$ cat config.mk
export PLATFORM = asap7
export DESIGN_NAME = dmem_wb_bridge
export DESIGN_NICKNAME = d
export VERILOG_FILES = /design/src/rtl/dmem_wb_bridge_pkg.sv /design/src/rtl/dmem_wb_bridge_timeout.sv /design/src/rtl/register.sv /design/src/rtl/dmem_wb_bridge.sv
export SDC_FILE = /design/constraint.sdc
export NUM_CORES = 1
export LEC_CHECK = 0
export BUFFER_PORTS_ARGS = -buffer_cell BUFx2_ASAP7_75t_R
export CAP_MARGIN = 30
export CORE_MARGIN = 2
export CORE_UTILIZATION = 50
export CORNER = TC
export DETAILED_ROUTE_END_ITERATION = 7
export PLACE_DENSITY = 0.78
export RECOVER_POWER = 100
export SLEW_MARGIN = 0
export SYNTH_ARGS = -nofsm -noshare
export SYNTH_HDL_FRONTEND = slang
export SYNTH_HIERARCHICAL = 1
export SYNTH_MINIMUM_KEEP_SIZE = 0
export SYNTH_SLANG_ARGS = --single-unit
$ cat constraint.sdc
# times in ps, capacitances in fF
create_clock -name clk -period 645 [get_ports clk]
set_input_delay 96.75 -clock clk [delete_from_list [all_inputs] [get_ports clk]]
set_output_delay 96.75 -clock clk [all_outputs]
set_load 5 [all_outputs]
$ cat src/rtl/dmem_wb_bridge_pkg.sv
// Shared LC-3b types used by the data-memory Wishbone bridge.
// Word/mask typedefs, bridge FSM states and a write-lane helper.
package lc3b_types;

  typedef logic [15:0] lc3b_word;
  typedef logic [1:0]  lc3b_mem_wmask;

  typedef enum logic [1:0] {
    IDLE,
    BUS,
    RESP,
    DONE
  } lc3b_wb_state;

  // Byte stores carry the byte in [7:0]; replicate it to both lanes.
  function automatic lc3b_word wb_lane_data(
    input lc3b_word      wdata,
    input lc3b_mem_wmask sel
  );
    if (sel == 2'b11) return wdata;
    return {wdata[7:0], wdata[7:0]};
  endfunction

endpackage

$ cat src/rtl/dmem_wb_bridge_timeout.sv
// Ack timeout counter for the data-memory bridge.
// tc_o flags the last allowed BUS cycle; disabled when TIMEOUT_CYCLES is 0.
module wb_timeout_counter #(
  parameter int TIMEOUT_CYCLES = 64,
  parameter int CNT_WIDTH      = 7
) (
  input  logic clk,
  input  logic rst,
  input  logic clr_i,
  input  logic en_i,
  output logic tc_o
);

  localparam logic [CNT_WIDTH-1:0] LAST =
    CNT_WIDTH'(TIMEOUT_CYCLES - 1);

  logic [CNT_WIDTH-1:0] cnt_q;
  logic [CNT_WIDTH-1:0] cnt_d;

  always_comb begin
    cnt_d = cnt_q;
    if (clr_i) begin
      cnt_d = '0;
    end else if (en_i) begin
      cnt_d = cnt_q + 1'b1;
    end
  end

  always_ff @(posedge clk or posedge rst) begin
    if (rst) begin
      cnt_q <= '0;
    end else begin
      cnt_q <= cnt_d;
    end
  end

  assign tc_o = (TIMEOUT_CYCLES != 0) && (cnt_q == LAST);

endmodule

$ cat src/rtl/register.sv
// Generic loadable register with asynchronous active-high reset.
// Clears to zero on reset, captures in_i when load_i is high.
module register #(
  parameter int WIDTH = 16
) (
  input  logic             clk,
  input  logic             rst,
  input  logic             load_i,
  input  logic [WIDTH-1:0] in_i,
  output logic [WIDTH-1:0] out_o
);

  logic [WIDTH-1:0] data_q;

  always_ff @(posedge clk or posedge rst) begin
    if (rst) begin
      data_q <= '0;
    end else if (load_i) begin
      data_q <= in_i;
    end
  end

  assign out_o = data_q;

endmodule

$ cat src/rtl/dmem_wb_bridge.sv
// MEM-stage to Wishbone data-memory bridge: one single-beat transfer
// per pipeline request, one-cycle response, optional ack timeout.
module dmem_wb_bridge
  import lc3b_types::*;
#(
  parameter int TIMEOUT_CYCLES = 64,
  parameter int CNT_WIDTH      = 7
) (
  input  logic          clk,
  input  logic          rst,
  input  logic          load_ex_mem,
  input  logic          dmem_action_cyc,
  input  logic          dmem_action_stb,
  input  logic          dmem_write,
  input  lc3b_mem_wmask dmem_byte_enable,
  input  lc3b_word      dmem_address,
  input  lc3b_word      dmem_wdata,
  output logic          dmem_resp,
  output logic          dmem_err,
  output lc3b_word      dmem_rdata,
  output logic          wb_cyc,
  output logic          wb_stb,
  output logic          wb_we,
  output logic [1:0]    wb_sel,
  output logic [14:0]   wb_adr,
  output lc3b_word      wb_dat_o,
  input  lc3b_word      wb_dat_i,
  input  logic          wb_ack
);

  lc3b_wb_state state_q;
  logic armed_q;
  logic flush_q;
  logic cyc_q;
  logic stb_q;
  logic resp_q;
  logic err_q;

  logic req;
  logic in_bus;
  logic tc;
  logic bus_end;
  logic flush_now;
  logic req_load;
  logic rd_load;
  logic [33:0] req_d;
  logic [33:0] req_q;
  lc3b_word rd_d;

  assign req = dmem_action_cyc & dmem_action_stb & armed_q;
  assign in_bus = (state_q == BUS);
  assign bus_end = wb_ack | tc;
  assign flush_now = flush_q | ~dmem_action_cyc;
  assign req_load = (state_q == IDLE) & req;

  assign req_d = {dmem_write,
                  dmem_byte_enable,
                  dmem_address[15:1],
                  wb_lane_data(dmem_wdata, dmem_byte_enable)};

  register #(.WIDTH(34)) u_req_reg (
    .clk    (clk),
    .rst    (rst),
    .load_i (req_load),
    .in_i   (req_d),
    .out_o  (req_q)
  );

  // Ack has priority over a coincident timeout; stores keep old data.
  assign rd_load = in_bus & ~flush_now &
                   ((wb_ack & ~req_q[33]) | (~wb_ack & tc));
  assign rd_d = wb_ack ? wb_dat_i : 16'h0000;

  register #(.WIDTH(16)) u_rd_reg (
    .clk    (clk),
    .rst    (rst),
    .load_i (rd_load),
    .in_i   (rd_d),
    .out_o  (dmem_rdata)
  );

  wb_timeout_counter #(
    .TIMEOUT_CYCLES (TIMEOUT_CYCLES),
    .CNT_WIDTH      (CNT_WIDTH)
  ) u_tmo (
    .clk   (clk),
    .rst   (rst),
    .clr_i (~in_bus),
    .en_i  (in_bus),
    .tc_o  (tc)
  );

  always_ff @(posedge clk or posedge rst) begin
    if (rst) begin
      state_q <= IDLE;
      armed_q <= 1'b1;
      flush_q <= 1'b0;
      cyc_q   <= 1'b0;
      stb_q   <= 1'b0;
      resp_q  <= 1'b0;
      err_q   <= 1'b0;
    end else begin
      resp_q <= 1'b0;
      unique case (state_q)
        IDLE: begin
          if (req) begin
            armed_q <= 1'b0;
            flush_q <= 1'b0;
            cyc_q   <= 1'b1;
            stb_q   <= 1'b1;
            state_q <= BUS;
          end
        end
        BUS: begin
          if (!dmem_action_cyc) flush_q <= 1'b1;
          if (bus_end) begin
            cyc_q <= 1'b0;
            stb_q <= 1'b0;
            if (flush_now) begin
              armed_q <= 1'b1;
              state_q <= IDLE;
            end else begin
              resp_q  <= 1'b1;
              err_q   <= ~wb_ack;
              state_q <= RESP;
            end
          end
        end
        RESP: begin
          if (load_ex_mem) begin
            armed_q <= 1'b1;
            state_q <= IDLE;
          end else begin
            state_q <= DONE;
          end
        end
        DONE: begin
          if (load_ex_mem) begin
            armed_q <= 1'b1;
            state_q <= IDLE;
          end
        end
        default: state_q <= IDLE;
      endcase
    end
  end

  assign dmem_resp = resp_q;
  assign dmem_err  = err_q;
  assign wb_cyc    = cyc_q;
  assign wb_stb    = stb_q;
  assign wb_we     = req_q[33];
  assign wb_sel    = req_q[32:31];
  assign wb_adr    = req_q[30:16];
  assign wb_dat_o  = req_q[15:0];

endmodule

# Yosys cells after proc, flatten, opt, wreduce, memory -nomap -nowiden
# Index checks and enable logic that the tools add are counted.
[totals] n_memories=0 latch_bits=0 input_bits=57 ram_bits=0 mem_bits_ro=0 word_cells=67 reg_bits=64 out_inout_bits=54
[op_classes] n_eq_ne=11 n_lt_le_gt_ge=0 div=0 n_reduce_logical=8 add_sub_neg=1 shift=0 n_mul=0 muxes=24 bitwise=14
[op_table] cell="$mux 16" n=3
[op_table] cell="$reduce_and 3->1" n=4
[op_table] cell="$mux 1" n=11
[op_table] cell="$mux 2" n=5
[op_table] cell="$pmux 2 s4" n=1
[op_table] cell="$add 7x1->7 const B" n=1
[op_table] cell="$and 1x1->1" n=7
[op_table] cell="$eq 7x6->1 const B" n=1
[op_table] cell="$mux 7" n=1
[op_table] cell="$eq 2x2->1 const B" n=3
[op_table] cell="$ne 2x1->1 const B" n=3
[op_table] cell="$ne 2x2->1 const B" n=3
[op_table] cell="$not 1->1" n=4
[op_table] cell="$pmux 1 s2" n=2
[op_table] cell="$reduce_and 4->1" n=1
[op_table] cell="$or 1x1->1" n=3
[op_table] cell="$pmux 1 s3" n=1
[op_table] cell="$eq 2x1->1 const B" n=1
[op_table] cell="$logic_not 2->1" n=1
[op_table] cell="$reduce_bool 2->1" n=1
[op_table] cell="$reduce_or 2->1" n=1

# Depth between registers and ports, before layout
# Gate-level depths: netlist (run 1).
[depth] ltp_word=5 mapped_depth=9 mapped_depth_nobuf=8

# By module
# Netlist (run 1), hierarchy kept.
[modules_own_cells] module="register at u_req_reg" area_each_um2=23.576 cells_per_inst=180 instances=1
[modules_own_cells] module="register at u_rd_reg" area_each_um2=10.964 cells_per_inst=85 instances=1
[modules_own_cells] module="dmem_wb_bridge" area_each_um2=9.244 cells_per_inst=80 instances=1
[modules_own_cells] module="wb_timeout_counter" area_each_um2=5.103 cells_per_inst=32 instances=1

# Worst setup path after synthesis (run 1)
# OpenSTA, ideal clock, no wires.
[synth_path] path_type="register to register" from="register u_tmo.cnt_q[2]" to="register u_rd_reg.data_q[0], in the netlist u_rd_reg/out_o[0]" setup_time_ps=19.0 path_stages_with_launch=9 path_buffers=1 period_less_slack_ps=335.7 path_slack_ps=309.3 t_arrival_ps=316.8 path_cell_list="DFFASRHQNx1 OR4x1 OR4x1 INVx1 NOR2x1 OR3x1 AOI211x1 BUFx3 OA21x2"
[synth_via] elab_chain_cells=4
[synth_lines] item="start: declaration" line="dmem_wb_bridge_timeout.sv:17" source="logic [CNT_WIDTH-1:0] cnt_q;"
[synth_lines] item="start signal: assignment" line="dmem_wb_bridge_timeout.sv:33" source="cnt_q <= cnt_d;"
[synth_lines] item="$eq 7x6->1" line="dmem_wb_bridge_timeout.sv:37" source="assign tc_o = (TIMEOUT_CYCLES != 0) && (cnt_q == LAST);"
[synth_lines] item="via tc" line="dmem_wb_bridge.sv:41" source="logic tc;"
[synth_lines] item="$and 1x1->1" line="dmem_wb_bridge.sv:71" source="((wb_ack & ~req_q[33]) | (~wb_ack & tc));"
[synth_lines] item="$or 1x1->1" line="dmem_wb_bridge.sv:71"
[synth_lines] item="$and 1x1->1" line="dmem_wb_bridge.sv:70" source="assign rd_load = in_bus & ~flush_now &"
[synth_lines] item="via rd_load" line="dmem_wb_bridge.sv:45" source="logic rd_load;"
[synth_lines] item="end signal: assignment" line="register.sv:19" source="data_q <= in_i;"
[synth_lines] item="end: declaration" line="register.sv:13" source="logic [WIDTH-1:0] data_q;"
# The timed path passes the listed nets, and every way through them passes these cells.
# A chain may end at the register's enable or synchronous reset.

# Worst setup path in the final report (run 1)
[layout_path] from="register state_q[1]" to="register u_req_reg.data_q[24], in the netlist u_req_reg/out_o[24]"
[layout_via] elab_chain_cells=2
[layout_lines] item="start: declaration" line="dmem_wb_bridge.sv:31" source="lc3b_wb_state state_q;"
[layout_lines] item="start signal: assignment" line="dmem_wb_bridge.sv:95" source="state_q <= IDLE;"
[layout_lines] item="start signal: assignment" line="dmem_wb_bridge.sv:111" source="state_q <= BUS;"
[layout_lines] item="start signal: assignment" line="dmem_wb_bridge.sv:121" source="state_q <= IDLE;"
[layout_lines] item="$logic_not 2->1" line="dmem_wb_bridge.sv:54" source="assign req_load = (state_q == IDLE) & req;"
[layout_lines] item="$and 1x1->1" line="dmem_wb_bridge.sv:54"
[layout_lines] item="via req_load" line="dmem_wb_bridge.sv:44" source="logic req_load;"
[layout_lines] item="end signal: assignment" line="register.sv:19"
[layout_lines] item="end: declaration" line="register.sv:13"
# The timed path passes the listed nets, and every way through them passes these cells.

==> flow_summary.yaml, run 1 <==
cts:
  post_cts_resized: 0
  clk_latency_ps: 62
  ctsHtreeMaxLevel: 3
  cts.sinks: 64
  cts_max_path_buffers: 2
  clockRootBuffer: "BUFx2"
  ctsHoldBuffers: 0
  cts_tree: "done"
  cts_buffers: 9
  cts_setup_buffers: 0
  clk_pin_slew_ps: 33
finish:
  nNetsFinal: 600
  finalNonFillerCells: 620
  antenna_cells: 0
  syn_to_final_growth_pct: 25.0
  fillCellCount: 539
  layout-drive-gt1-share_pct: 38.0
die:
  io_pins: 111
  num_rows: 36
  die_x_um: 13.9
  die_h_um: 13.9
  coreArea_um2: 95.5
  dieArea_um2: 193
  initial_utilization_pct: 51.2
yosys:
  syn_area_um2: 48.9
  syn_area_per_cell_um2: 0.130
  synth_seq_area_share_pct: 49.6
  ys.flop_type: "DFFASRHQNx1"
  synth_top_area_cell: "DFFASRHQNx1"
  async_flop_share_pct: 100
  synthTopCellsByCount: "INVx1 (114), DFFASRHQNx1 (64), NAND2x1 (54)"
  synth_cell_types: 32
  netlist_instances: 377
  yosys_register_bits: 64
  yosysMostFrequentCell: "INVx1"
  yosys_warnings: 35
  ys_top_cells_by_area: "DFFASRHQNx1 (50%), OA21x2 (11%), INVx1 (10%)"
  synth_top_area_share_pct: 49.6
sta:
  setup_tns_ps: 0
  fin_crit_sh_pct: 67.5
  finalSetupViolations: 0
  fin_crit_ps: 436
  rsz0062_at_grt: "no"
  relSlewSlack_pct: 30.9
  hold_violations: 0
  slew_violations: 0
  worst_slew_pin_slew_ps: 221
  max_freq_ghz: 2.30
  fin_worst_skew_ps: 5.25
pwr:
  total_power_mw: 0.575
  power_density_nw_per_um2: 9410
  leakagePower_nw: 41.3
  max-vdd-ir-drop_uv: 3220
drt:
  drc: 0
  drt-pass1-iter-count: 4
  vias: 3392
  wl_um: 979
  vias_per_cell: 5.47
  wl_per_cell_um: 1.58
  drt_iter0_drc: 73
  postRouteAntennaNets: 0
placement:
  place_inst: 604
  place.gp.congestion: 0.553
  dpl.hpwl_um: 788
  port_buffers: 109
worst_setup_path:
  critical_path_class: "reg2reg"
  crit_required_ps: 687
  crit_arrival_ps: 478
  reg2reg_slack_ps: 209
  critPathCaptureType: "register"
  reg2reg_depth: 3
  reg2reg_to: "u_req_reg/out_o[24]"
  crit_path_start_kind: "register"
  critPathMaxFanout: 45
  reg2reg_from: "state_q[1]"
global_route:
  grtUsageTotal_pct: 6.23
  grt_pass1_vias: 3121
  gr-total-overflow: 0
  grt_max_degree: 46
  grt_pass1_wl_um: 1560
hold_path:
  min_path_type: "in2async"
outcome:
  status: "completed"
run:
  maxCapViolations: 0
[stage by stage]
stage	utilization, %	worst slack (ps)	instance area (µm²)	hold slack [ps]
3_3_place_gp	62.5	280	59.7	60.2
4_1_cts	64.2	277	61.3	45.1
2_1_floorplan	-	309	51.5	57.8
3_5_place_dp	62.5	277	59.7	59.9
6_report	63.9	209	61.1	46.2
5_1_grt	63.9	195	61.1	43.0
[cells in the final DEF, fill, tap and decap left out, types with 2 or more instances in the layout]
cell type / count
NAND2x1: 54
AO21x1: 11
NOR2x1: 2
AND2x2: 21
INVx1: 115
XOR2x2: 2
AND3x1: 12
BUFx2: 122
AOI211x1: 2
BUFx10: 2
OR4x1: 4
OAI21x1: 3
OA21x2: 51
DFFASRHQNx1: 64
OR3x1: 2
TIEHIx1: 64
[cell families (layout without fill, tap and decap cells)]
kind of cell           after synthesis  in the layout  synth area share (%)
buffers and inverters              133            244                  14.7
AND/OR/NAND/NOR                    101            101                  18.9
AO/OA/AOI/OAI                       71             71                  15.1
flip-flops                          64             64                  49.6
other                                4             64                 0.358
XOR/XNOR                             4              4                  1.34
[final cells by class]
class	instances	area [µm²]	area share, %
tie	64	2.80	4.58
sequential	64	24.3	39.7
timing repair buffer	112	8.16	13.4
multi-input combinational	176	17.1	28.0
clock inverter	3	0.262	0.430
inverter	116	5.09	8.33
clock buffer	13	1.31	2.15
tap	72	2.10	3.44
[state kept, by name, summed over array words and instances (netlist names)]
register / count
u_req_reg/out_o: 34
u_rd_reg/out_o: 16
u_tmo/cnt_q: 7
state_q: 2
armed_q: 1
dmem_err: 1
dmem_resp: 1
flush_q: 1
wb_stb: 1
[worst max path at each step]
stage	end	start	slack, ps	cells past startpoint
after floorplan	u_rd_reg/out_o[0]	u_tmo/cnt_q[2]	309	8
after CTS	u_rd_reg/out_o[0]	u_tmo/cnt_q[2]	277	8
after detailed placement	u_req_reg/out_o[23]	dmem_action_cyc	277	4
final	u_req_reg/out_o[24]	state_q[1]	209	3
after global placement	u_req_reg/out_o[23]	dmem_action_cyc	280	4
after global routing	u_req_reg/out_o[21]	armed_q	195	4
[where the power goes]
group	total [mW]	internal, mW	switching (mW)
Combinational	0.291	0.115	0.177
Sequential	0.204	0.186	0.0182
Clock	0.0789	0.0358	0.0431
Total	0.575	0.337	0.238
[metal layers]
metal / vias to the layer above / routed length [µm] / GRT usage, %
M5: 0 / 65 / 3.24
M2: 1746 / 384 / 14.0
M4: 69 / 108 / 2.99
M6: 0 / 0 / 0
M1: 1373 / - / -
M7: - / 0 / 0
M3: 204 / 420 / 10.7
[critical path: stages, from the launching register on]
cell	delay, ps
DFFASRHQNx1	89
AND5x1	132
BUFx2	114
OA21x2	51
(Power assumes the default switching activity.)
==> inputs of run 2 (changes only) <==
Clock period 645 ps to 416 ps, I/O delays scaled along.
==> flow_summary.yaml, run 2 (synthesis gave the netlist of run 1 again) <==
outcome:
  status: "finished with violations"
  violations: "max-slew violations"
pwr:
  power_density_nw_per_um2: 14500
  max-vdd-ir-drop_uv: 4900
  leakagePower_nw: 41.2
drt:
  postRouteAntennaNets: 0
  vias_per_cell: 5.58
  wl_m4_um: 113
  routed-wl-m3_um: 419
  wl_per_cell_um: 1.57
  drc: 0
  drt_iter0_drc: 89
  vias: 3459
  wl_m2_um: 369
  drt-pass1-iter-count: 2
  wl_um: 976
cts:
  ctsHoldBuffers: 0
  cts_setup_buffers: 0
  clk_latency_ps: 62
  cts_buffers: 9
  cts.sinks: 64
  cts_tree: "done"
  clk_pin_slew_ps: 31
  post_cts_resized: 0
  clockRootBuffer: "BUFx2"
  cts_max_path_buffers: 2
  ctsHtreeMaxLevel: 3
worst_setup_path:
  critPathMaxFanout: 70
  reg2reg_slack_ps: 43
  reg2reg_from: "state_q[1]"
  reg2reg_to: "u_req_reg/out_o[28]"
  reg2reg_depth: 3
  crit_arrival_ps: 418
  critical_path_class: "reg2reg"
  critPathCaptureType: "register"
  crit_required_ps: 461
  crit_path_start_kind: "register"
finish:
  layout_commonest_cell: "BUFx2"
  largest_register_ffs: 34
  fillCellCount: 533
  syn_to_final_growth_pct: 25.1
  layout_common_cells: "BUFx2 (121), INVx1 (115), DFFASRHQNx1 (64), TIEHIx1 (64), NAND2x1 (54)"
  nNetsFinal: 600
  antenna_cells: 0
  layout-drive-gt1-share_pct: 38.1
die:
  dieArea_um2: 193
  coreArea_um2: 95.5
  die_h_um: 13.9
  num_rows: 36
  die_x_um: 13.9
  io_pins: 111
  initial_utilization_pct: 51.2
sta:
  finalSetupViolations: 0
  fin_crit_ps: 373
  fin_ws_ps: 43.2
  holdWs_ps: 11.0
  relSlewSlack_pct: -0.107
  slew_violations: 5
  worst_slew_pin_slew_ps: 320
  fin_crit_sh_pct: 89.6
  hold_violations: 0
  fin_worst_skew_ps: 5.40
  setup_tns_ps: 0
  max_freq_ghz: 2.68
  rsz0062_at_grt: "no"
global_route:
  grt_pass1_vias: 3220
  gr-total-overflow: 0
  grt_max_degree: 71
  grtUsageTotal_pct: 6.23
  grt_pass1_wl_um: 1550
placement:
  place.gp.congestion: 0.553
  pre_cts_slack_ps: 55.7
  dpl.hpwl_um: 788
  port_buffers: 109
hold_path:
  min_path_type: "in2async"
run:
  maxCapViolations: 0
run 2: cell count changes in the layout (fill, tap and decap cells not counted), sizes merged:
cell / previous run / this run
BUF: 125 / 124
INV: 119 / 120
run 2: through the flow:
| step | util, % | instances | total power, mW | cell area [µm²] |
|---|---|---|---|---|
| global route | 64.0 | 620 | 0.917 | 61.1 |
| detailed placement | 62.6 | 604 | 0.782 | 59.8 |
| finish | 64.0 | 620 | 0.884 | 61.1 |
| floorplan | - | 437 | 0.663 | 51.5 |
| CTS | 64.1 | 620 | 0.890 | 61.2 |
| global placement | 62.6 | 604 | 0.777 | 59.8 |
run 2: cell type report:
cell class	count	area, µm²	area share, %
flip-flops and latches	64	24.3	39.7
multi-input cells	176	17.3	28.3
repair buffers	112	8.18	13.4
inverters	116	5.09	8.32
tie cells	64	2.80	4.58
well taps	72	2.10	3.43
clock buffers	12	1.11	1.81
clock inverters	4	0.321	0.525
run 2: per-layer routing:
metal  track usage, %  part of all wire [%]  vias to the layer above
M7                  0                     0                        -
M2               13.4                    38                     1773
M6                  0                     0                        0
M5               3.43                   7.5                        0
M4               3.15                    12                       72
M3               10.9                    43                      242
M1                  -                     -                     1372
run 2: how the worst max path moves through the flow:
stage / from / endpoint / slack, ps
after floorplan: u_tmo/cnt_q[2] / u_rd_reg/out_o[0] / 80
after global routing: u_tmo/cnt_q[2] / u_rd_reg/out_o[13] / 36
after detailed placement: u_tmo/cnt_q[2] / u_rd_reg/out_o[5] / 56
after global placement: u_tmo/cnt_q[2] / u_rd_reg/out_o[11] / 61
final: state_q[1] / u_req_reg/out_o[28] / 43
after CTS: u_tmo/cnt_q[2] / u_rd_reg/out_o[13] / 52
run 2: worst max-delay path, stage by stage (launching register included):
cell         delay [ps]
DFFASRHQNx1          91
AND5x2               47
BUFx2               117
OA21x2               61
run 2: power breakdown:
part / switching [mW] / total (mW) / internal (mW) / leakage [nW]
sequential: 0.0294 / 0.318 / 0.289 / 10.9
combinational: 0.274 / 0.454 / 0.180 / 28.7
clock: 0.0655 / 0.112 / 0.0461 / 1.59
total: 0.369 / 0.884 / 0.514 / 41.2
==> inputs of run 3 (changes only) <==
Settings changed: CTS_BUF_LIST set to BUFx8_ASAP7_75t_R.
==> flow_summary.yaml, run 3 (synthesis gave the netlist of run 1 again) <==
placement:
  port_buffers: 109
  place_area_um2: 59.8
  dpl.hpwl_um: 788
  place.gp.congestion: 0.553
pwr:
  power_density_nw_per_um2: 15000
  max-vdd-ir-drop_uv: 4770
  leakagePower_nw: 42.5
die:
  dieArea_um2: 193
  die_h_um: 13.9
  num_rows: 36
  die_x_um: 13.9
  coreArea_um2: 95.5
  io_pins: 111
  initial_utilization_pct: 51.2
global_route:
  gr-total-overflow: 0
  grtUsageTotal_pct: 6.23
  grt_max_degree: 71
  grt_pass1_wl_um: 1560
  grt_pass1_vias: 3229
sta:
  fin_worst_skew_ps: 2.54
  fin_crit_sh_pct: 89.0
  fin_crit_ps: 370
  hold_violations: 0
  relSlewSlack_pct: -0.187
  setup_tns_ps: 0
  holdWs_ps: 26.6
  worst_slew_pin_slew_ps: 321
  finalSetupViolations: 0
  slew_violations: 8
  max_freq_ghz: 2.70
  rsz0062_at_grt: "no"
drt:
  wl_m2_um: 378
  wl_m4_um: 105
  wl_um: 988
  vias_per_cell: 5.59
  routed-wl-m3_um: 427
  postRouteAntennaNets: 0
  drc: 0
  drt_iter0_drc: 65
  highest_layer: "M5"
  vias: 3464
  wl_per_cell_um: 1.59
  drt-pass1-iter-count: 2
outcome:
  violations: "max-slew violations"
  status: "finished with violations"
worst_setup_path:
  critPathLaunch: "state_q[1]"
  reg2reg_from: "state_q[1]"
  critical_path_class: "reg2reg"
  reg2reg_depth: 3
  critPathMaxFanout: 70
  crit_path_start_kind: "register"
  crit_required_ps: 448
  critPathCaptureType: "register"
  crit_arrival_ps: 403
finish:
  layout_common_cells: "INVx1 (116), BUFx2 (111), DFFASRHQNx1 (64), TIEHIx1 (64), NAND2x1 (54)"
  antenna_cells: 0
  nNetsFinal: 600
  layout_commonest_cell: "INVx1"
  largest_register_ffs: 34
  fillCellCount: 529
  syn_to_final_growth_pct: 26.6
  layout-drive-gt1-share_pct: 38.0
  postLayoutCellArea_um2: 61.9
cts:
  cts_setup_buffers: 0
  post_cts_resized: 0
  clk_pin_slew_ps: 15
  cts_buffers: 9
  cts_tree: "done"
  cts.sinks: 64
  ctsHtreeMaxLevel: 3
  cts_max_path_buffers: 2
  ctsHoldBuffers: 0
  clk_latency_ps: 52
  clockRootBuffer: "BUFx8"
hold_path:
  min_path_type: "in2async"
run:
  maxCapViolations: 0
run 3: per-layer routing:
| metal | up-vias | track usage [%] |
|---|---|---|
| M7 | - | 0 |
| M6 | 0 | 0 |
| M5 | 0 | 3.49 |
| M4 | 74 | 2.84 |
| M3 | 228 | 11.1 |
| M2 | 1790 | 13.5 |
| M1 | 1372 | - |
run 3: worst max-delay path: stages (launching register included):
cell and delay [ps]:
DFFASRHQNx1 86, AND5x2 47, BUFx2 120, OA21x2 61
run 3: final cells by class:
class	instances	area, µm²	share of cell area [%]
Tap cell	72	2.10	3.39
Sequential cell	64	24.3	39.2
Inverter	116	5.09	8.22
Tie cell	64	2.80	4.52
Clock buffer	10	1.75	2.83
Multi-Input combinational cell	176	17.3	27.9
Timing Repair Buffer	112	8.18	13.2
Clock inverter	6	0.423	0.683
run 3: final timing paths:
kind                                       end  slack, ps
setup / recovery           u_req_reg/out_o[31]         46
hold / removal                  u_tmo/cnt_q[6]         27
setup reg to reg           u_req_reg/out_o[31]         46
hold reg to reg                       dmem_err         60
max in group asynchronous  u_req_reg/out_o[33]        311
min in group clk                       flush_q         30
run 3: through the flow:
step           power, mW  std cells  setup slack [ps]  util, %
2_1_floorplan      0.663        437              80.3        -
3_3_place_gp       0.777        604              60.8     62.6
3_5_place_dp       0.782        604              55.7     62.6
4_1_cts            0.936        620              55.0     64.9
5_1_grt            0.963        620              40.0     64.8
6_report           0.930        620              45.6     64.8
run 3: where the power goes:
part	internal (mW)	switching, mW
combinational	0.180	0.275
sequential	0.291	0.0296
clock	0.0864	0.0686
total	0.557	0.373
